Note: the PDK is modified. The flow below ran on IHP SG13G2 with a modified .lib file, in which the cells' delays, pin capacitances and power were randomly rescaled. The results are therefore not those of the original IHP SG13G2. The other PDK files (.lef, .gds, wire RC) are unchanged.

==> src/rtl/clk_out_gen.sv <==
// Multi-channel DDR clock-output generator with exact 50% duty.
// Glitch-free ratio/enable updates, common sync restart, debounced lock.
module clk_out_gen #(
    parameter int N_CH        = 4,
    parameter int DIV_W       = 8,
    parameter int LOCK_SETTLE = 16,
    localparam int CH_W       = (N_CH > 1) ? $clog2(N_CH) : 1
) (
    input  logic              clk_in,
    input  logic              rst_n,
    input  logic              lock,
    input  logic              sync_req,
    input  logic              cfg_valid,
    output logic              cfg_ready,
    input  logic [CH_W-1:0]   cfg_ch,
    input  logic [DIV_W-1:0]  cfg_div,
    input  logic              cfg_en,
    output logic [N_CH-1:0]   d0,
    output logic [N_CH-1:0]   d1,
    output logic [N_CH-1:0]   running,
    output logic              lock_ok
);

    localparam int LK_W = $clog2(LOCK_SETTLE + 1);
    localparam logic [LK_W-1:0] LK_MAX = LK_W'(LOCK_SETTLE);

    logic [LK_W-1:0]  lock_cnt;
    logic [DIV_W-1:0] div_q [N_CH];
    logic [DIV_W-1:0] cnt_q [N_CH];
    logic [DIV_W-1:0] sh_div [N_CH];
    logic [N_CH-1:0]  en_q;
    logic [N_CH-1:0]  sh_en;
    logic [N_CH-1:0]  pending;

    logic [N_CH-1:0]  run;
    logic [N_CH-1:0]  wrap;
    logic [N_CH-1:0]  apply;
    logic [N_CH-1:0]  take;
    logic [N_CH-1:0]  hi0;
    logic [N_CH-1:0]  hi1;
    logic             sync_go;

    always_ff @(posedge clk_in) begin
        if (!rst_n) begin
            lock_cnt <= '0;
            lock_ok  <= 1'b0;
        end else if (!lock) begin
            lock_cnt <= '0;
            lock_ok  <= 1'b0;
        end else begin
            if (lock_cnt != LK_MAX)
                lock_cnt <= lock_cnt + LK_W'(1);
            lock_ok <= (lock_cnt == LK_MAX);
        end
    end

    // Out-of-range channels always look ready so the request is dropped.
    always_comb begin
        cfg_ready = 1'b1;
        for (int i = 0; i < N_CH; i++)
            if (int'(cfg_ch) == i)
                cfg_ready = !pending[i];
    end

    assign sync_go = sync_req && lock_ok;

    always_comb begin
        run   = '0;
        wrap  = '0;
        apply = '0;
        take  = '0;
        hi0   = '0;
        hi1   = '0;
        for (int i = 0; i < N_CH; i++) begin
            run[i]   = en_q[i] && (div_q[i] != '0) && lock_ok;
            wrap[i]  = run[i] && (cnt_q[i] == div_q[i] - DIV_W'(1));
            apply[i] = pending[i] && (!run[i] || wrap[i] || sync_go);
            take[i]  = cfg_valid && cfg_ready && (int'(cfg_ch) == i);
            hi0[i]   = {cnt_q[i], 1'b0} < {1'b0, div_q[i]};
            hi1[i]   = {cnt_q[i], 1'b1} < {1'b0, div_q[i]};
        end
    end

    // Pending updates land only at a period boundary, so no runt pulses.
    always_ff @(posedge clk_in) begin
        if (!rst_n) begin
            en_q    <= '0;
            sh_en   <= '0;
            pending <= '0;
            d0      <= '0;
            d1      <= '0;
            running <= '0;
            for (int i = 0; i < N_CH; i++) begin
                div_q[i]  <= '0;
                cnt_q[i]  <= '0;
                sh_div[i] <= '0;
            end
        end else begin
            for (int i = 0; i < N_CH; i++) begin
                d0[i]      <= run[i] && hi0[i];
                d1[i]      <= run[i] && hi1[i];
                running[i] <= run[i];
                if (take[i]) begin
                    sh_div[i]  <= cfg_div;
                    sh_en[i]   <= cfg_en;
                    pending[i] <= 1'b1;
                end
                if (apply[i]) begin
                    div_q[i]   <= sh_div[i];
                    en_q[i]    <= sh_en[i];
                    pending[i] <= 1'b0;
                end
                if (apply[i] || !run[i] || wrap[i] || sync_go)
                    cnt_q[i] <= '0;
                else
                    cnt_q[i] <= cnt_q[i] + DIV_W'(1);
            end
        end
    end

endmodule

==> config.mk <==
export PLATFORM = ihp-sg13g2
export DESIGN_NAME = clk_out_gen
export DESIGN_NICKNAME = d
export VERILOG_FILES = /design/src/rtl/clk_out_gen.sv
export SDC_FILE = /design/constraint.sdc
export NUM_CORES = 1
export LEC_CHECK = 0
export ABC_AREA = 0
export BUFFER_PORTS_ARGS = -buffer_cell sg13g2_buf_1
export CAP_MARGIN = 20
export CORE_MARGIN = 17
export CORE_UTILIZATION = 50
export DETAILED_ROUTE_END_ITERATION = 10
export LIB_FILES = /design/modified/sg13g2_stdcell_typ_1p20V_25C.lib
export PLACE_DENSITY = 0.69
export SLEW_MARGIN = 20
export SYNTH_ARGS = -nofsm -noshare
export SYNTH_HDL_FRONTEND = slang
export SYNTH_SLANG_ARGS = --single-unit
==> constraint.sdc <==
create_clock -name clk_in -period 2.26 [get_ports clk_in]
set_input_delay 0.226 -clock clk_in [delete_from_list [all_inputs] [get_ports clk_in]]
set_output_delay 0.226 -clock clk_in [all_outputs]
set_load 0.1 [all_outputs]
==> ihp-sg13g2_excerpts/config.mk <==
# Some lines of ihp-sg13g2/config.mk
# A value set with ?= is a default, which the design's own settings replace.
export DONT_USE_CELLS += \
sg13g2_lgcp_1 \
sg13g2_sighold \
sg13g2_slgcp_1 \
sg13g2_dfrbp_2
export IO_PLACER_V ?= Metal2
export IO_PLACER_H ?= Metal3
export CORE_MARGIN ?= 17.5
export PLACE_DENSITY ?= 0.65
export MIN_ROUTING_LAYER    ?= Metal2
export MAX_ROUTING_LAYER    ?= Metal5
==> ihp-sg13g2_excerpts/tech.lef <==
# Some lines of ihp-sg13g2/lef/sg13g2_tech.lef
LAYER Metal2
  TYPE ROUTING ;
  DIRECTION VERTICAL ;
  PITCH 0.48 ;
  WIDTH 0.20 ;
END Metal2
LAYER Metal3
  TYPE ROUTING ;
  DIRECTION HORIZONTAL ;
  PITCH 0.42 ;
  WIDTH 0.20 ;
END Metal3
LAYER Metal4
  TYPE ROUTING ;
  DIRECTION VERTICAL ;
  PITCH 0.48 ;
  WIDTH 0.20 ;
END Metal4
LAYER Metal5
  TYPE ROUTING ;
  DIRECTION HORIZONTAL ;
  PITCH 0.42 ;
  WIDTH 0.20 ;
END Metal5
# Some lines of ihp-sg13g2/lef/sg13g2_stdcell.lef
SITE CoreSite
  CLASS CORE ;
  SIZE 0.48 BY 3.78 ;
END CoreSite
==> ihp-sg13g2_excerpts/setRC.tcl <==
# Some lines of ihp-sg13g2/setRC.tcl
# kohm/um and pF/um, for estimates until the routed wires are extracted.
set_layer_rc -layer Metal2 -resistance 2.53519E-03 -capacitance 1.69121E-04
set_layer_rc -layer Metal3 -resistance 1.54329E-03 -capacitance 1.82832E-04
set_layer_rc -layer Metal4 -resistance 6.31424E-04 -capacitance 1.66454E-04
set_layer_rc -layer Metal5 -resistance 6.84051E-04 -capacitance 8.57431E-05
set_wire_rc -signal -resistance 2.07259E-03 -capacitance 1.73072E-04
set_wire_rc -clock -resistance 2.48603E-03 -capacitance 1.44812E-04
==> ihp-sg13g2_excerpts/modified/cells.lib <==
/* Modified .lib (not the original IHP SG13G2 values) */
/* An excerpt, not the whole library; the values are the modified ones that the flow read. Cells:
   for some kinds of gate, the type with the most total area after synthesis (run 1). Some cells of
   the worst setup path after synthesis (run 1) are included. Delay tables are given for some arcs
   of that path, cut to the rows and columns near its slews and loads. Where several tables fit an
   arc's edges, the slowest sets its delay; tables that set no delay on this path are left out.
   Further tables are examples, with their first few index points only. Everything else is left out.
   */
/* /design/modified/sg13g2_stdcell_typ_1p20V_25C.lib (modified) */
library (sg13g2_stdcell_typ_1p20V_25C) {
  delay_model : table_lookup;
  capacitive_load_unit (1,pf);
  leakage_power_unit : "1pW";
  time_unit : "1ns";
  voltage_unit : "1V";
  nom_voltage : 1.2;
  power_lut_template (POWER_7x7ds1) {
    variable_1 : input_transition_time;
    variable_2 : total_output_net_capacitance;
  }
  lu_table_template (TIMING_DELAY_7x7ds1) {
    variable_1 : input_net_transition;
    variable_2 : total_output_net_capacitance;
  }
  power_lut_template (passive_POWER_7x1ds1) {
    variable_1 : input_transition_time;
  }
  cell (sg13g2_a21o_1) {
    area : 12.7008;
    pin (X) {
      direction : "output";
      function : "((A1*A2)+B1)";
      timing () {
        related_pin : "A1";
        timing_sense : positive_unate;
        timing_type : combinational;
        when : "!B1";
        cell_fall (TIMING_DELAY_7x7ds1) {
          index_1 ("0.0186, 0.0966, 0.174, 0.3294");
          index_2 ("0.001, 0.0234");
          values ( \
            "0.0837485, 0.14166", \
            "0.110942, 0.169469", \
            "0.129223, 0.189354", \
            "0.155841, 0.219301" \
          );
        }
      }
    }
    pin (A1) {
      direction : "input";
      capacitance : 0.00279911;
    }
    pin (A2) {
      direction : "input";
      capacitance : 0.00289156;
    }
    pin (B1) {
      direction : "input";
      capacitance : 0.00271058;
    }
  }
  cell (sg13g2_a21oi_1) {
    area : 9.072;
    cell_leakage_power : 52.6594;
    pin (Y) {
      direction : "output";
      function : "!((A1*A2)+B1)";
    }
    pin (A1) {
      direction : "input";
      capacitance : 0.00310434;
    }
    pin (A2) {
      direction : "input";
      capacitance : 0.00314097;
    }
    pin (B1) {
      direction : "input";
      capacitance : 0.00296464;
    }
  }
  cell (sg13g2_and2_1) {
    area : 9.072;
    cell_leakage_power : 57.7962;
    pin (X) {
      direction : "output";
      function : "(A*B)";
      timing () {
        related_pin : "A";
        timing_sense : positive_unate;
        timing_type : combinational;
        cell_rise (TIMING_DELAY_7x7ds1) {
          index_1 ("0.0186, 0.0966, 0.174");
          index_2 ("0.001, 0.0234, 0.039");
          values ( \
            "0.0742532, 0.151292, 0.200239", \
            "0.110306, 0.188434, 0.237297", \
            "0.133964, 0.213018, 0.262134" \
          );
        }
      }
    }
    pin (A) {
      direction : "input";
      capacitance : 0.0031782;
    }
    pin (B) {
      direction : "input";
      capacitance : 0.00317015;
    }
  }
  cell (sg13g2_buf_16) {
    area : 45.36;
    pin (X) {
      direction : "output";
      function : "A";
      timing () {
        related_pin : "A";
        timing_sense : positive_unate;
        timing_type : combinational;
        cell_rise (TIMING_DELAY_7x7ds1) {
          index_1 ("0.0966, 0.174");
          index_2 ("0.001, 0.3744, 0.624");
          values ( \
            "0.122629, 0.221097, 0.278695", \
            "0.154614, 0.255722, 0.313065" \
          );
        }
      }
    }
    pin (A) {
      direction : "input";
      capacitance : 0.0184139;
    }
  }
  cell (sg13g2_buf_8) {
    area : 23.5872;
    cell_leakage_power : 394.833;
    pin (X) {
      direction : "output";
      function : "A";
    }
    pin (A) {
      direction : "input";
      capacitance : 0.00925104;
    }
  }
  cell (sg13g2_dfrbpq_1) {
    area : 48.9888;
    cell_leakage_power : 347.151;
    pin (Q) {
      direction : "output";
      function : "IQ";
      timing () {
        related_pin : "CLK";
        timing_sense : non_unate;
        timing_type : rising_edge;
        cell_rise (TIMING_DELAY_7x7ds1) {
          index_1 ("0.0186, 0.0966, 0.174");
          index_2 ("0.001, 0.0234");
          values ( \
            "0.212584, 0.301316", \
            "0.263681, 0.353195", \
            "0.298591, 0.38794" \
          );
        }
      }
    }
    pin (CLK) {
      direction : "input";
      capacitance : 0.0026035;
      internal_power () {
        rise_power (passive_POWER_7x1ds1) {
          index_1 ("0.0186, 0.0966");
          values ( \
            "0.012041, 0.0116199" \
          );
        }
      }
    }
    pin (D) {
      direction : "input";
      capacitance : 0.00133444;
    }
    pin (RESET_B) {
      direction : "input";
      capacitance : 0.00478146;
    }
    ff (IQ,IQN) {
      clear : "RESET_B'";
      clocked_on : "CLK";
      next_state : "D";
    }
  }
  cell (sg13g2_inv_1) {
    area : 5.4432;
    cell_leakage_power : 22.6812;
    pin (Y) {
      direction : "output";
      function : "!(A)";
      timing () {
        related_pin : "A";
        timing_sense : negative_unate;
        timing_type : combinational;
        cell_rise (TIMING_DELAY_7x7ds1) {
          index_1 ("0.0186, 0.0966, 0.174");
          index_2 ("0.001, 0.0234");
          values ( \
            "0.0298188, 0.123101", \
            "0.0577584, 0.1847", \
            "0.071716, 0.233493" \
          );
        }
      }
    }
    pin (A) {
      direction : "input";
      capacitance : 0.00364166;
    }
  }
  cell (sg13g2_mux2_1) {
    area : 18.144;
    cell_leakage_power : 123.169;
    pin (X) {
      direction : "output";
      function : "(!S*A0)+(S*A1)";
      internal_power () {
        related_pin : "S";
        rise_power (POWER_7x7ds1) {
          index_1 ("0.0186, 0.0966, 0.174");
          index_2 ("0.001, 0.0234, 0.039");
          values ( \
            "0.0117998, 0.0122946, 0.0123303", \
            "0.0116811, 0.0121507, 0.0122267", \
            "0.0116405, 0.0120181, 0.0120982" \
          );
        }
      }
    }
    pin (A0) {
      direction : "input";
      capacitance : 0.00291958;
    }
    pin (A1) {
      direction : "input";
      capacitance : 0.00302884;
    }
    pin (S) {
      direction : "input";
      capacitance : 0.00530283;
    }
  }
  cell (sg13g2_mux4_1) {
    area : 38.1024;
    pin (X) {
      direction : "output";
      function : "(A0*(!S0*!S1))+(A1*(S0*!S1))+(A2*(!S0*S1))+(A3*(S0*S1))";
      timing () {
        related_pin : "A3";
        timing_sense : positive_unate;
        timing_type : combinational;
        cell_fall (TIMING_DELAY_7x7ds1) {
          index_1 ("0.0186, 0.0966");
          index_2 ("0.001, 0.0234, 0.039");
          values ( \
            "0.257469, 0.378887, 0.438948", \
            "0.303342, 0.424548, 0.484996" \
          );
        }
      }
    }
    pin (A0) {
      direction : "input";
      capacitance : 0.00292152;
    }
    pin (A1) {
      direction : "input";
      capacitance : 0.00289773;
    }
    pin (A2) {
      direction : "input";
      capacitance : 0.0029201;
    }
    pin (A3) {
      direction : "input";
      capacitance : 0.00298495;
    }
    pin (S0) {
      direction : "input";
      capacitance : 0.00866122;
    }
    pin (S1) {
      direction : "input";
      capacitance : 0.00526895;
    }
  }
  cell (sg13g2_nand2_1) {
    area : 7.2576;
    cell_leakage_power : 48.7474;
    pin (Y) {
      direction : "output";
      function : "!(A*B)";
    }
    pin (A) {
      direction : "input";
      capacitance : 0.0034054;
    }
    pin (B) {
      direction : "input";
      capacitance : 0.00351418;
    }
  }
  cell (sg13g2_nand3b_1) {
    area : 12.7008;
    pin (Y) {
      direction : "output";
      function : "!(!A_N*B*C)";
      timing () {
        related_pin : "C";
        timing_sense : negative_unate;
        timing_type : combinational;
        cell_fall (TIMING_DELAY_7x7ds1) {
          index_1 ("0.0186, 0.0966, 0.174");
          index_2 ("0.001, 0.0234");
          values ( \
            "0.0789075, 0.257167", \
            "0.11164, 0.297306", \
            "0.133528, 0.331467" \
          );
        }
      }
    }
    pin (A_N) {
      direction : "input";
      capacitance : 0.00262262;
    }
    pin (B) {
      direction : "input";
      capacitance : 0.00350825;
    }
    pin (C) {
      direction : "input";
      capacitance : 0.00352801;
    }
  }
  cell (sg13g2_nor2_1) {
    area : 7.2576;
    cell_leakage_power : 33.1694;
    pin (Y) {
      direction : "output";
      function : "!(A+B)";
      timing () {
        related_pin : "A";
        timing_sense : negative_unate;
        timing_type : combinational;
        cell_rise (TIMING_DELAY_7x7ds1) {
          index_1 ("0.0186, 0.0966");
          index_2 ("0.001, 0.0234");
          values ( \
            "0.0327194, 0.134875", \
            "0.0511763, 0.159151" \
          );
        }
      }
    }
    pin (A) {
      direction : "input";
      capacitance : 0.00340556;
    }
    pin (B) {
      direction : "input";
      capacitance : 0.00326935;
    }
  }
  cell (sg13g2_o21ai_1) {
    area : 9.072;
    cell_leakage_power : 83.5824;
    pin (Y) {
      direction : "output";
      function : "!((A1+A2)*B1)";
      timing () {
        related_pin : "A2";
        timing_sense : negative_unate;
        timing_type : combinational;
        cell_rise (TIMING_DELAY_7x7ds1) {
          index_1 ("0.0186, 0.0966, 0.174");
          index_2 ("0.001, 0.0234");
          values ( \
            "0.064917, 0.240164", \
            "0.0975661, 0.279711", \
            "0.120482, 0.318342" \
          );
        }
      }
      internal_power () {
        related_pin : "B1";
        rise_power (POWER_7x7ds1) {
          index_1 ("0.0186, 0.0966, 0.174");
          index_2 ("0.001, 0.0234, 0.039");
          values ( \
            "0.0021922, 0.00285698, 0.00284711", \
            "0.00199367, 0.00255146, 0.0026019", \
            "0.00218561, 0.00236421, 0.00254071" \
          );
        }
      }
    }
    pin (A1) {
      direction : "input";
      capacitance : 0.00374242;
    }
    pin (A2) {
      direction : "input";
      capacitance : 0.00370807;
    }
    pin (B1) {
      direction : "input";
      capacitance : 0.00356269;
    }
  }
  cell (sg13g2_or4_1) {
    area : 14.5152;
    cell_leakage_power : 59.5723;
    pin (X) {
      direction : "output";
      function : "(A+B+C+D)";
      timing () {
        related_pin : "A";
        timing_sense : positive_unate;
        timing_type : combinational;
        cell_rise (TIMING_DELAY_7x7ds1) {
          index_1 ("0.0186, 0.0966, 0.174");
          index_2 ("0.001, 0.0234");
          values ( \
            "0.0722785, 0.146794", \
            "0.118374, 0.192726", \
            "0.150227, 0.225901" \
          );
        }
      }
    }
    pin (A) {
      direction : "input";
      capacitance : 0.00232906;
    }
    pin (B) {
      direction : "input";
      capacitance : 0.00224744;
    }
    pin (C) {
      direction : "input";
      capacitance : 0.00221795;
    }
    pin (D) {
      direction : "input";
      capacitance : 0.00214406;
    }
  }
  cell (sg13g2_tiehi) {
    area : 7.2576;
    cell_leakage_power : 37.1623;
    pin (L_HI) {
      direction : "output";
      function : "1";
    }
  }
  cell (sg13g2_xnor2_1) {
    area : 14.5152;
    cell_leakage_power : 146.075;
    pin (Y) {
      direction : "output";
      function : "!(A^B)";
      timing () {
        related_pin : "B";
        timing_sense : non_unate;
        timing_type : combinational;
        cell_rise (TIMING_DELAY_7x7ds1) {
          index_1 ("0.0186, 0.0966");
          index_2 ("0.001, 0.0234, 0.039");
          values ( \
            "0.0645818, 0.246888, 0.370219", \
            "0.103352, 0.296226, 0.419954" \
          );
        }
      }
    }
    pin (A) {
      direction : "input";
      capacitance : 0.00646506;
    }
    pin (B) {
      direction : "input";
      capacitance : 0.00585156;
    }
  }
}
# results with the modified .lib
# --- Use of the excerpt's cells after synthesis (run 1) ---
synth_cell_usage:
  columns: ["lib_cell", "count", "total_area_um2"]
  rows:
  - ["dfrbpq_1", 126, 6172.6]
  - ["o21ai_1", 89, 807.4]
  - ["mux2_1", 30, 544.3]
  - ["nor2_1", 65, 471.7]
  - ["xnor2_1", 32, 464.5]
  - ["a21oi_1", 49, 444.5]
  - ["nand2_1", 57, 413.7]
  - ["and2_1", 39, 353.8]
  - ["inv_1", 62, 337.5]
  - ["buf_8", 11, 259.5]
  - ["a21o_1", 19, 241.3]
  - ["nand3b_1", 12, 152.4]
  - ["mux4_1", 2, 76.2]
  - ["or4_1", 5, 72.6]
  - ["buf_16", 1, 45.4]
  - ["tiehi", 1, 7.3]
  - ["other types (19)", 217, 2311.5]
  - ["all cells", 817, 13176.2]

# --- Cell delays on the worst setup path before layout (run 1) ---
# No wires, ideal clock.
synth_launch:
  path_kind: "reg2reg"
  launch_clk_at_ns: 0.0000
synth_arcs:
  columns: ["lib_cell", "pins", "edges", "in_slew_ns", "load_cap_pF", "cell_delay_ns"]
  rows:
  - ["dfrbpq_1", "CLK->Q", "rise->rise", 0.0000, 0.0187, 0.2705]
  - ["buf_16", "A->X", "rise->rise", 0.1158, 0.0260, 0.1372]
  - ["xnor2_1", "B->Y", "rise->rise", 0.0329, 0.0110, 0.1539]
  - ["nand3b_1", "C->Y", "rise->fall", 0.1660, 0.0029, 0.1483]
  - ["mux4_1", "A3->X", "fall->fall", 0.0825, 0.0035, 0.3086]
  - ["o21ai_1", "A2->Y", "fall->rise", 0.0601, 0.0134, 0.1812]
  - ["nand2_2", "B->Y", "rise->fall", 0.1874, 0.0167, 0.1546]
  - ["a21o_1", "A1->X", "fall->fall", 0.1183, 0.0091, 0.1374]
  - ["buf_8", "A->X", "fall->fall", 0.0413, 0.0280, 0.1092]
  - ["o21ai_1", "A2->Y", "fall->rise", 0.0351, 0.0013, 0.0744]
synth_path_end:
  arrival_ns: 1.6752
  required_time_ns: 2.0855
  slack_ns: 0.4103

# results with the modified .lib
==> results.md, run 1 <==
- CP Capture Type: flip-flop
- Period utilization: between 90 and 100%
- Number of H-tree levels: 5
- Total number of vias: 5,434
- Dpl hpwl: about 15,000 µm
- Setup TNS: 0 ps
- # diodes: 0
- Placed cells: between 900 and 1k
- Placement Setup Slack: just over 200 ps
- Simple-gate portion of the synthesized area: between 20% and 30%
- RSZ-0062 raised after global routing: false
- Die Y: 196 µm
- Finished Core Util: 59.6%
- Largest family of logic cells by synthesized area: simple AND/OR/NAND/NOR gates
- Dominant cells by area after synthesis: dfrbpq_1, o21ai_1, mux2_1
- Worst skew pair latency: 520 ps
- DRT Pass-1 Iters: 4
- Vias in the first global route: ~5.4k
- Sink Count: 126
- Iter 0 DRT Violations: 304
- P_sw: approximately 0.95 mW
- Fin. Hold Viols: 0
- Die Area: 38,500 µm²
- CP Launch Type: flip-flop
- Complex-gate fraction of the synthesized area: about 13%
- Max-slew headroom: a little under 80%
- Overall Power: ~6.7 mW
- Leakage dissipation: approximately 460 nW
- CTS root buffer: buf_8
- Peak ir drop on the vdd network: ~0.0067 V
- Register area share after synthesis: 46.8%
- Final Non-Filler Cells: ~1,000
- Vias per cell: about 5.5
- Global-route usage over all layers: under 10%
- Number of port buffers: 29
- Pin count of the biggest net entering global routing: 17
- IO Pins: 30
- Count of cell types in the netlist: 35
- Remaining Overflow, GRT: 0
- Antenna Violating Nets Remaining: 0
- Core Area: roughly 26,000 µm²
- Synth-to-Final Area Change: 16.2%
- Num CTS Buffers: just under 50
- Period minus WS final: ~2100 ps
- Final setup viols: 0
- Post-layout nets: approximately 1.0k
- CP arrival: ~2400 ps
- Critical path data required time: about 2600 ps
- Tap cells: 0
- Post-synthesis mux area share: about 4.7%
- CTS tree: built
- PwrDens: about 440 nW/µm²
- Final hold slack: roughly 63 ps
- Post-CTS Resized: 0
- Clock Path Buffers: 3
- Tightest Pin Transition: between 500 and 600 ps
- Layout cell share with drive strength beyond 1: under 10%
- Switching Fraction: ~14%
- Mapped Area: ~13,000 µm²
- Peak Freq: approximately 480 MHz
- WL per Instance: 20.0 µm
- Hold buffers post-CTS: 1
- Post-synthesis register bit count: ~130
- Post-synthesis cell type with the largest combined area: dfrbpq_1
- Failing checks: max-fanout violations
- Internal power: roughly 5.7 mW
- Ys Warns: 1
- Outcome: finished with violations
- Area post-placement: approximately 14,000 µm²
- Fin Clk Skew: between 5 and 6 ps
- Max-fanout violation count: 1
- Post-CTS Setup Bufs: 0
- Worst min path class: input port to flip-flop
- Logic gate share of total power: between 2 and 2.5%
- Syn Area/Cell: 16.1 µm²
- Clock share of power: 47.8%
- Wirelength, routed: between 15,000 and 20,000 µm
- Global placer's final weighted congestion: 0.476
- First-pass GRT wire length: roughly 32,000 µm
- Starting Density: about half
- Drt drc: 0
- Die W: 196 µm
- Antenna violations before repair: 0
- Final WS setup: approximately 180 ps
- MaxCap Viol Count: 0
- XOR/XNOR Fraction of Synth Area: under 10%
- Cells after Synth: between 800 and 900
- Crit Path Class: flip-flop to flip-flop
- CTS clk-pin slew, worst paths: roughly 30 ps
- Worst-path fanout max: 8
- Post-route design area: roughly 15,000 µm²
- Pins Over Slew Limit: 0
- Num rows: between 40 and 50
- Top-area cell type share of the netlist area: between 40% and 50%
- Flop pwr share: between 50% and 60%
area by class of cell:
| class | count | area, µm² |
|---|---|---|
| Clock buffer | 51 | 1520 |
| Fill cell | 1368 | 10400 |
| Inverter | 62 | 337 |
| Multi-Input combinational cell | 562 | 5840 |
| Sequential cell | 126 | 6170 |
| Tie cell | 126 | 914 |
| Timing Repair Buffer | 70 | 517 |
state kept, by name, indices dropped and copies added (netlist names):
name      count
d0            4
div_q        32
pending       4
sh_en         4
sh_div       32
d1            4
cnt_q        32
lock_cnt      5
en_q          4
running       4
lock_ok       1
worst max-delay path: stages, from the launching register on:
cell      delay [ps]
dfrbpq_1         340
xnor2_1          250
nand3b_1         170
mux4_1           330
o21ai_1          190
nand2_2          180
nand2b_1         120
buf_1            270
nor2_1            60
cells in the mapped netlist, drive strengths merged:
cell	n
a21o	19
a21oi	52
a221oi	8
and2	39
and3	4
buf	66
dfrbpq	126
inv	62
mux2	30
mux4	2
nand2	58
nand2b	31
nand3	17
nand3b	12
nand4	7
nor2	66
nor2b	15
nor3	19
nor4	17
o21ai	89
or2	7
or3	4
or4	5
tiehi	1
xnor2	32
xor2	29
power groups by stage:
stage               Sequential, mW  Clock [mW]  Combinational [mW]
floorplan                     3.36           0               0.117
global placement              3.37           0               0.142
detailed placement            3.37           0               0.143
CTS                           3.34        3.23               0.145
global route                  3.34        3.35               0.165
finish                        3.34        3.19               0.148
cell families after synthesis:
family                    Yosys count
and+or+nand+nor                   301
AOI/OAI and AO/OA                 168
xor gates and xnor gates           61
DFF                               126
muxes                              32
other                               1
buffers and inverters             128
per-layer routing:
layer / part of all wire (%) / track usage, % / up-vias / routed length, µm
Metal5: 0 / 0 / - / 0
Metal4: 1.7 / 0 / 0 / 340
Metal3: 43 / 11.3 / 58 / 8490
Metal2: 56 / 17.7 / 2323 / 11100
Metal1: - / - / 3053 / -
layout by cell type (no fill, tap or decap), types with 17 or more instances in the layout:
cell / n
a21o_1: 19
and2_1: 39
mux2_1: 30
inv_1: 62
xor2_1: 29
nor2_1: 65
nand3_1: 17
nor3_1: 19
dfrbpq_1: 126
xnor2_1: 32
buf_1: 69
a21oi_1: 49
o21ai_1: 89
nand2_1: 57
tiehi: 126
buf_8: 33
nand2b_1: 31
path summary, 6_finish.rpt:
kind / from / endpoint / slack (ps) / cells past startpoint
setup / recovery: div_q[0][7] / cnt_q[0][7] / 180 / 8
hold / removal: cfg_div[5] / sh_div[3][5] / 60 / 3
hold reg to reg: sh_div[3][7] / div_q[3][7] / 380 / 1
setup reg to reg: div_q[0][7] / cnt_q[0][7] / 180 / 8
Power figures use the tool's default switching activity.
==> inputs of run 2 (changes only) <==
--- a/config.mk
+++ b/config.mk
@@ -9,10 +9,10 @@
 export BUFFER_PORTS_ARGS = -buffer_cell sg13g2_buf_1
 export CAP_MARGIN = 20
 export CORE_MARGIN = 17
-export CORE_UTILIZATION = 50
+export CORE_UTILIZATION = 62
 export DETAILED_ROUTE_END_ITERATION = 10
 export LIB_FILES = /design/modified/sg13g2_stdcell_typ_1p20V_25C.lib
-export PLACE_DENSITY = 0.69
+export PLACE_DENSITY = 0.83
 export SLEW_MARGIN = 20
 export SYNTH_ARGS = -nofsm -noshare
 export SYNTH_HDL_FRONTEND = slang
# results with the modified .lib
==> run 2 against run 1 <==
Effect of this change:
- the run still ends with max-fanout violations unresolved
- routed wire length rose by 4.0%
- clock power barely moved
- total power fell by 0.24%
- register-to-register slack barely moved
- clock skew rose by 2.1 ps
- maximum frequency fell by 0.65%
- flip-flop and latch count did not move
- count of clock-buffer cells in the layout did not move
- sequential power barely moved
- highest routed layer is now Metal5
- setup slack got worse by 14 ps
==> results.md, run 2 (same netlist as run 1, synthesis figures left out) <==
- PwrDens: 434 nW/µm² (was 436 nW/µm²)
- IO Pins: 30 (unchanged)
- Crit Path Class: flip-flop to flip-flop (unchanged)
- Global-route usage over all layers: 9.05% (was 7.07%)
- Number of H-tree levels: 5 (unchanged)
- Clock Path Buffers: 3 (unchanged)
- First-pass GRT wire length: 34,100 µm (was 32,400 µm)
- Biggest regs: cnt_q x32, div_q x32, sh_div x32 (unchanged)
- Core Area: 20,900 µm² (was 25,700 µm²)
- Leakage dissipation: 276 nW (was 458 nW)
- CP max-delay cell: mux4_1 (was dfrbpq_1)
- Worst path most repeated cell: o21ai_1
- Fin Clk Skew: 7.95 ps (was 5.87 ps)
- Area post-placement: 13,800 µm² (about the same)
- Outcome: finished with violations (unchanged)
- Overall Power: 6.66 mW (was 6.68 mW)
- CTS root buffer: buf_8 (unchanged)
- CP Launch Type: flip-flop (unchanged)
- WL per Instance: 20.7 µm (was 20.0 µm)
- Pin count of the biggest net entering global routing: 17 (unchanged)
- Vias in the first global route: 5,618 (was 5,396)
- Fin. Hold Viols: 0 (unchanged)
- Global placer's final weighted congestion: 0.483 (was 0.476)
- CP max stage delay: 390 ps (was 340 ps)
- Post-layout nets: 1,016 (was 1,013)
- Layout cell share with drive strength beyond 1: 6.30% (was 5.92%)
- CP arrival: 2410 ps (was 2440 ps)
- CP startpoint: div_q[0][7] (unchanged)
- # diodes: 0 (unchanged)
- Starting Density: 63.1% (was 51.3%)
- Period minus WS final: 2100 ps (was 2080 ps)
- Sink Count: 126 (unchanged)
- Peak ir drop on the vdd network: 0.00497 V (was 0.00670 V)
- Worst-path fanout max: 8 (unchanged)
- Worst skew pair latency: 520 ps (about the same)
- DRT Pass-1 Iters: 5 (was 4)
- Final Non-Filler Cells: 1,000 (was 997)
- Num rows: 38 (was 42)
- Post-route design area: 15,300 µm² (about the same)
- Tap cells: 0 (unchanged)
- Max-slew headroom: 77.5% (was 77.7%)
- Peak Freq: 477 MHz (was 480 MHz)
- RSZ-0062 raised after global routing: false (unchanged)
- Critical path data required time: 2570 ps (was 2620 ps)
- Setup TNS: 0 ps (unchanged)
- Dpl hpwl: 14,800 µm (was 14,600 µm)
- Die Y: 180 µm (was 196 µm)
- Pins Over Slew Limit: 0 (unchanged)
- Number of port buffers: 29 (unchanged)
- Total number of vias: 5,614 (was 5,434)
- Period utilization: 92.8% (was 92.2%)
- Die Area: 32,300 µm² (was 38,500 µm²)
- CTS tree: built (unchanged)
- CP Capture Type: flip-flop (unchanged)
- FF-to-FF Start: div_q[0][7] (unchanged)
- Synth-to-Final Area Change: 16.4% (was 16.2%)
- Hold wc startpoint: cfg_en (was cfg_div[5])
- Placed cells: 944 (was 945)
- Failing checks: max-fanout violations (unchanged)
- Remaining Overflow, GRT: 0 (unchanged)
- Tightest Pin Transition: 563 ps (was 559 ps)
- Die W: 180 µm (was 196 µm)
- Final setup viols: 0 (unchanged)
- Max-fanout violation count: 1 (unchanged)
- Iter 0 DRT Violations: 309 (was 304)
- CP cell instances: xor2_1 -> nand3_1 -> mux4_1 -> o21ai_1 -> nand2_2 -> a21o_1 -> o21ai_1 (was xnor2_1 -> nand3b_1 -> mux4_1 -> o21ai_1 -> nand2_2 -> nand2b_1 -> buf_1 -> nor2_1)
- Antenna violations before repair: 0 (unchanged)
- Antenna Violating Nets Remaining: 0 (unchanged)
- Worst min path class: input port to flip-flop (unchanged)
- Drt drc: 0 (unchanged)
- CTS clk-pin slew, worst paths: 30 ps (about the same)
- Vias per cell: 5.61 (was 5.45)
- Final hold slack: 25.6 ps (was 63.0 ps)
- Most frequent cells in the layout: tiehi, dfrbpq_1, o21ai_1 (was dfrbpq_1, tiehi, o21ai_1)
- Most common cell after layout, fill and taps aside: tiehi
- Num CTS Buffers: 49 (unchanged)
- MaxCap Viol Count: 0 (unchanged)
- Wirelength, routed: 20,700 µm (was 19,900 µm)
==> run 2: final timing paths <==
path / end / slack, ps / cells after the start
hold reg to reg: div_q[3][4] / 380 / 1
setup reg to reg: div_q[0][7] / 160 / 7
hold / removal: sh_en[3] / 30 / 3
setup / recovery: div_q[0][7] / 160 / 7
==> run 2: final cells by class <==
cell class                      count  area [µm²]
Multi-Input combinational cell    562        5840
Sequential cell                   126        6180
Inverter                           62         337
Fill cell                         918        5560
Timing Repair Buffer               73         543
Clock buffer                       51        1520
Tie cell                          126         914
==> run 2: repair_timing <==
action | CTS | global route
resized for setup | 0 | 4
hold endpoints to repair | 4 | 0
setup buffers | 0 | 4
endpoints found under the setup margin | 0 | 24
hold buffers | 1 | 0
==> run 2: per-stage QoR <==
stage,setup slack (ps),utilization (%)
after floorplan,410,-
after global placement,275,65.9
after detailed placement,200,65.9
after CTS,51.0,73.2
after global routing,15.5,73.4
final,163,73.4
==> run 2: worst max-delay path: cells and delay by family (launching register included) <==
kind / cells / cell delay, ps
AND/OR/NAND/NOR: 2 / 390
AO/OA/AOI/OAI: 3 / 560
multiplexers: 1 / 390
flip-flops: 1 / 310
XOR/XNOR: 1 / 240
==> run 2: where the power goes <==
part / total [mW] / internal, mW / switching (mW)
logic: 0.150 / 0.0621 / 0.0878
clock network: 3.17 / 2.34 / 0.837
registers: 3.34 / 3.32 / 0.0134
==> run 2: routing by layer <==
| metal | part of all wire (%) | up-vias | track usage [%] | routed length, µm |
|---|---|---|---|---|
| Metal1 | - | 3051 | - | - |
| Metal2 | 57 | 2445 | 24.0 | 11800 |
| Metal3 | 40 | 115 | 13.3 | 8320 |
| Metal4 | 2.9 | 3 | 0.0842 | 594 |
| Metal5 | 0.10 | - | 0 | 21 |
==> inputs of run 3 (changes only) <==
--- a/config.mk
+++ b/config.mk
@@ -13,6 +13,7 @@
 export DETAILED_ROUTE_END_ITERATION = 10
 export LIB_FILES = /design/modified/sg13g2_stdcell_typ_1p20V_25C.lib
 export PLACE_DENSITY = 0.83
+export RECOVER_POWER = 25
 export SLEW_MARGIN = 20
 export SYNTH_ARGS = -nofsm -noshare
 export SYNTH_HDL_FRONTEND = slang
# results with the modified .lib
==> run 3 against run 2 <==
Effect of this change:
- the run still ends with max-fanout violations unresolved
- clock power about the same
- global-route usage unchanged
- flip-flop and latch count unchanged
- clock skew up 1.6 ps
- critical endpoint unchanged
- largest cell class unchanged
==> results.md, run 3 (same netlist as run 1, synthesis figures left out) <==
- Remaining Overflow, GRT: 0 (unchanged)
- IO Pins: 30 (unchanged)
- Peak Freq: 474 MHz (was 477 MHz)
- Switching Fraction: 14.1% (about the same)
- Period utilization: 93.4% (was 92.8%)
- Placement Setup Slack: 200 ps (unchanged)
- Wirelength, routed: 20,700 µm (about the same)
- Outcome: finished with violations (unchanged)
- MaxCap Viol Count: 0 (unchanged)
- Starting Density: 63.1% (unchanged)
- CP cell instances: inv_1 -> nand3_1 -> mux4_1 -> o21ai_1 -> nand2_2 -> a21o_1 -> o21ai_1 (was xor2_1 -> nand3_1 -> mux4_1 -> o21ai_1 -> nand2_2 -> a21o_1 -> o21ai_1)
- Final setup viols: 0 (unchanged)
- Fin Clk Skew: 9.55 ps (was 7.95 ps)
- Failing checks: max-fanout violations (unchanged)
- Logic gate share of total power: 2.2% (was 2.3%)
- Number of H-tree levels: 5 (unchanged)
- Worst path most repeated cell: o21ai_1 (unchanged)
- Antenna violations before repair: 0 (unchanged)
- Vias in the first global route: 5,618 (unchanged)
- Final Non-Filler Cells: 1,000 (unchanged)
- CTS clk-pin slew, worst paths: 30 ps (about the same)
- Die Y: 180 µm (unchanged)
- WL per Instance: 20.7 µm (about the same)
- Clock Path Buffers: 3 (unchanged)
- Tap cells: 0 (unchanged)
- Total number of vias: 5,612 (was 5,614)
- CTS tree: built (unchanged)
- CP bufs+invs: 1 (was 0)
- RSZ-0062 raised after global routing: false (unchanged)
- Number of port buffers: 29 (unchanged)
- Core Area: 20,900 µm² (unchanged)
- Flop pwr share: 50.1% (about the same)
- Peak ir drop on the vdd network: 0.00495 V (was 0.00497 V)
- Worst skew pair latency: 520 ps (about the same)
- Die W: 180 µm (unchanged)
- Post-layout nets: 1,016 (unchanged)
- CTS root buffer: buf_8 (unchanged)
- Biggest regs: cnt_q x32, div_q x32, sh_div x32 (unchanged)
- Worst min path class: input port to flip-flop (unchanged)
- Placed cells: 944 (unchanged)
- Global-route usage over all layers: 9.05% (unchanged)
- CP max-delay cell: mux4_1 (unchanged)
- Layout cell share with drive strength beyond 1: 6.10% (was 6.30%)
- Crit Path Class: flip-flop to flip-flop (unchanged)
- Drt drc: 0 (unchanged)
- Critical path data required time: 2570 ps (about the same)
- Global placer's final weighted congestion: 0.483 (unchanged)
- PwrDens: 435 nW/µm² (was 434 nW/µm²)
- Clock share of power: 47.6% (about the same)
- CP max stage delay: 390 ps (about the same)
- Max-slew headroom: 77.5% (unchanged)
- CP Launch Type: flip-flop (unchanged)
- Cell family with most CP delay: compound AO/OA/AOI/OAI gates (unchanged)
- DRT Pass-1 Iters: 4 (was 5)
- Worst-path fanout max: 8 (unchanged)
- Pins Over Slew Limit: 0 (unchanged)
- Num rows: 38 (unchanged)
- CP arrival: 2420 ps (was 2410 ps)
- Iter 0 DRT Violations: 289 (was 309)
- Leakage dissipation: 277 nW (was 276 nW)
- Num CTS Buffers: 49 (unchanged)
- Internal power: 5.72 mW (about the same)
- Die Area: 32,300 µm² (unchanged)
- # diodes: 0 (unchanged)
- Most frequent cells in the layout: tiehi, dfrbpq_1, o21ai_1 (unchanged)
- Period minus WS final: 2110 ps (was 2100 ps)
- Pin count of the biggest net entering global routing: 17 (unchanged)
- Synth-to-Final Area Change: 16.2% (was 16.4%)
- Fin. Hold Viols: 0 (unchanged)
- First-pass GRT wire length: 34,100 µm (unchanged)
- P_sw: 0.939 mW (was 0.938 mW)
- Setup TNS: 0 ps (unchanged)
- CP Capture Type: flip-flop (unchanged)
- Vias per cell: 5.61 (about the same)
- Most common cell after layout, fill and taps aside: tiehi (unchanged)
- Dpl hpwl: 14,800 µm (unchanged)
- Final WS setup: 149 ps (was 163 ps)
- Sink Count: 126 (unchanged)
- Antenna Violating Nets Remaining: 0 (unchanged)
- Tightest Pin Transition: 563 ps (unchanged)
- Max-fanout violation count: 1 (unchanged)
[run 3: power by group through the flow]
stage	Combinational, mW	Sequential (mW)	Clock [mW]
6_report	0.150	3.34	3.17
5_1_grt	0.167	3.34	3.32
4_1_cts	0.145	3.34	3.20
3_5_place_dp	0.143	3.37	0
3_3_place_gp	0.141	3.37	0
2_1_floorplan	0.117	3.36	0
[run 3: layout make-up]
cell class / instances / area (µm²)
Timing Repair Buffer: 73 / 543
Inverter: 62 / 337
Multi-Input combinational cell: 562 / 5820
Clock buffer: 51 / 1520
Tie cell: 126 / 914
Fill cell: 922 / 5580
Sequential cell: 126 / 6180
[run 3: worst reg2reg max path, stage delays in order (launching register included)]
cell      delay, ps
dfrbpq_1        340
inv_1           220
nand3_1         240
mux4_1          390
o21ai_1         180
nand2_2         150
a21o_1          210
o21ai_1         180
[run 3: worst paths after layout]
check | start | end | slack [ps] | depth (start not counted)
setup reg to reg | div_q[0][5] | div_q[0][7] | 150 | 7
setup / recovery | div_q[0][5] | div_q[0][7] | 150 | 7
hold reg to reg | sh_div[3][4] | div_q[3][4] | 380 | 1
hold / removal | cfg_en | sh_en[3] | 40 | 3
[run 3: per-layer routing]
metal / track usage, % / vias to the layer above / part of all wire (%) / wire, µm
Metal5: 0 / - / 0.024 / 5
Metal4: 0.0842 / 2 / 3.0 / 618
Metal3: 13.3 / 101 / 40 / 8360
Metal2: 24.0 / 2457 / 57 / 11700
Metal1: - / 3052 / - / -
[run 3: repair_timing]
item | 4_1_cts | 5_1_grt
hold buffers | 1 | 0
setup buffers | 0 | 4
resized for setup | 0 | 4
endpoints found under the setup margin | 0 | 24
endpoints found under the hold margin | 4 | 0
[run 3: metrics by stage]
stage	instance area, µm²	hold slack [ps]	total power [mW]	util (%)
finish	15300	35.4	6.66	73.3
global route	15300	26.8	6.82	73.3
CTS	15300	26.4	6.68	73.2
detailed placement	13800	375	3.51	65.9
global placement	13800	373	3.51	65.9
floorplan	14100	351	3.48	-
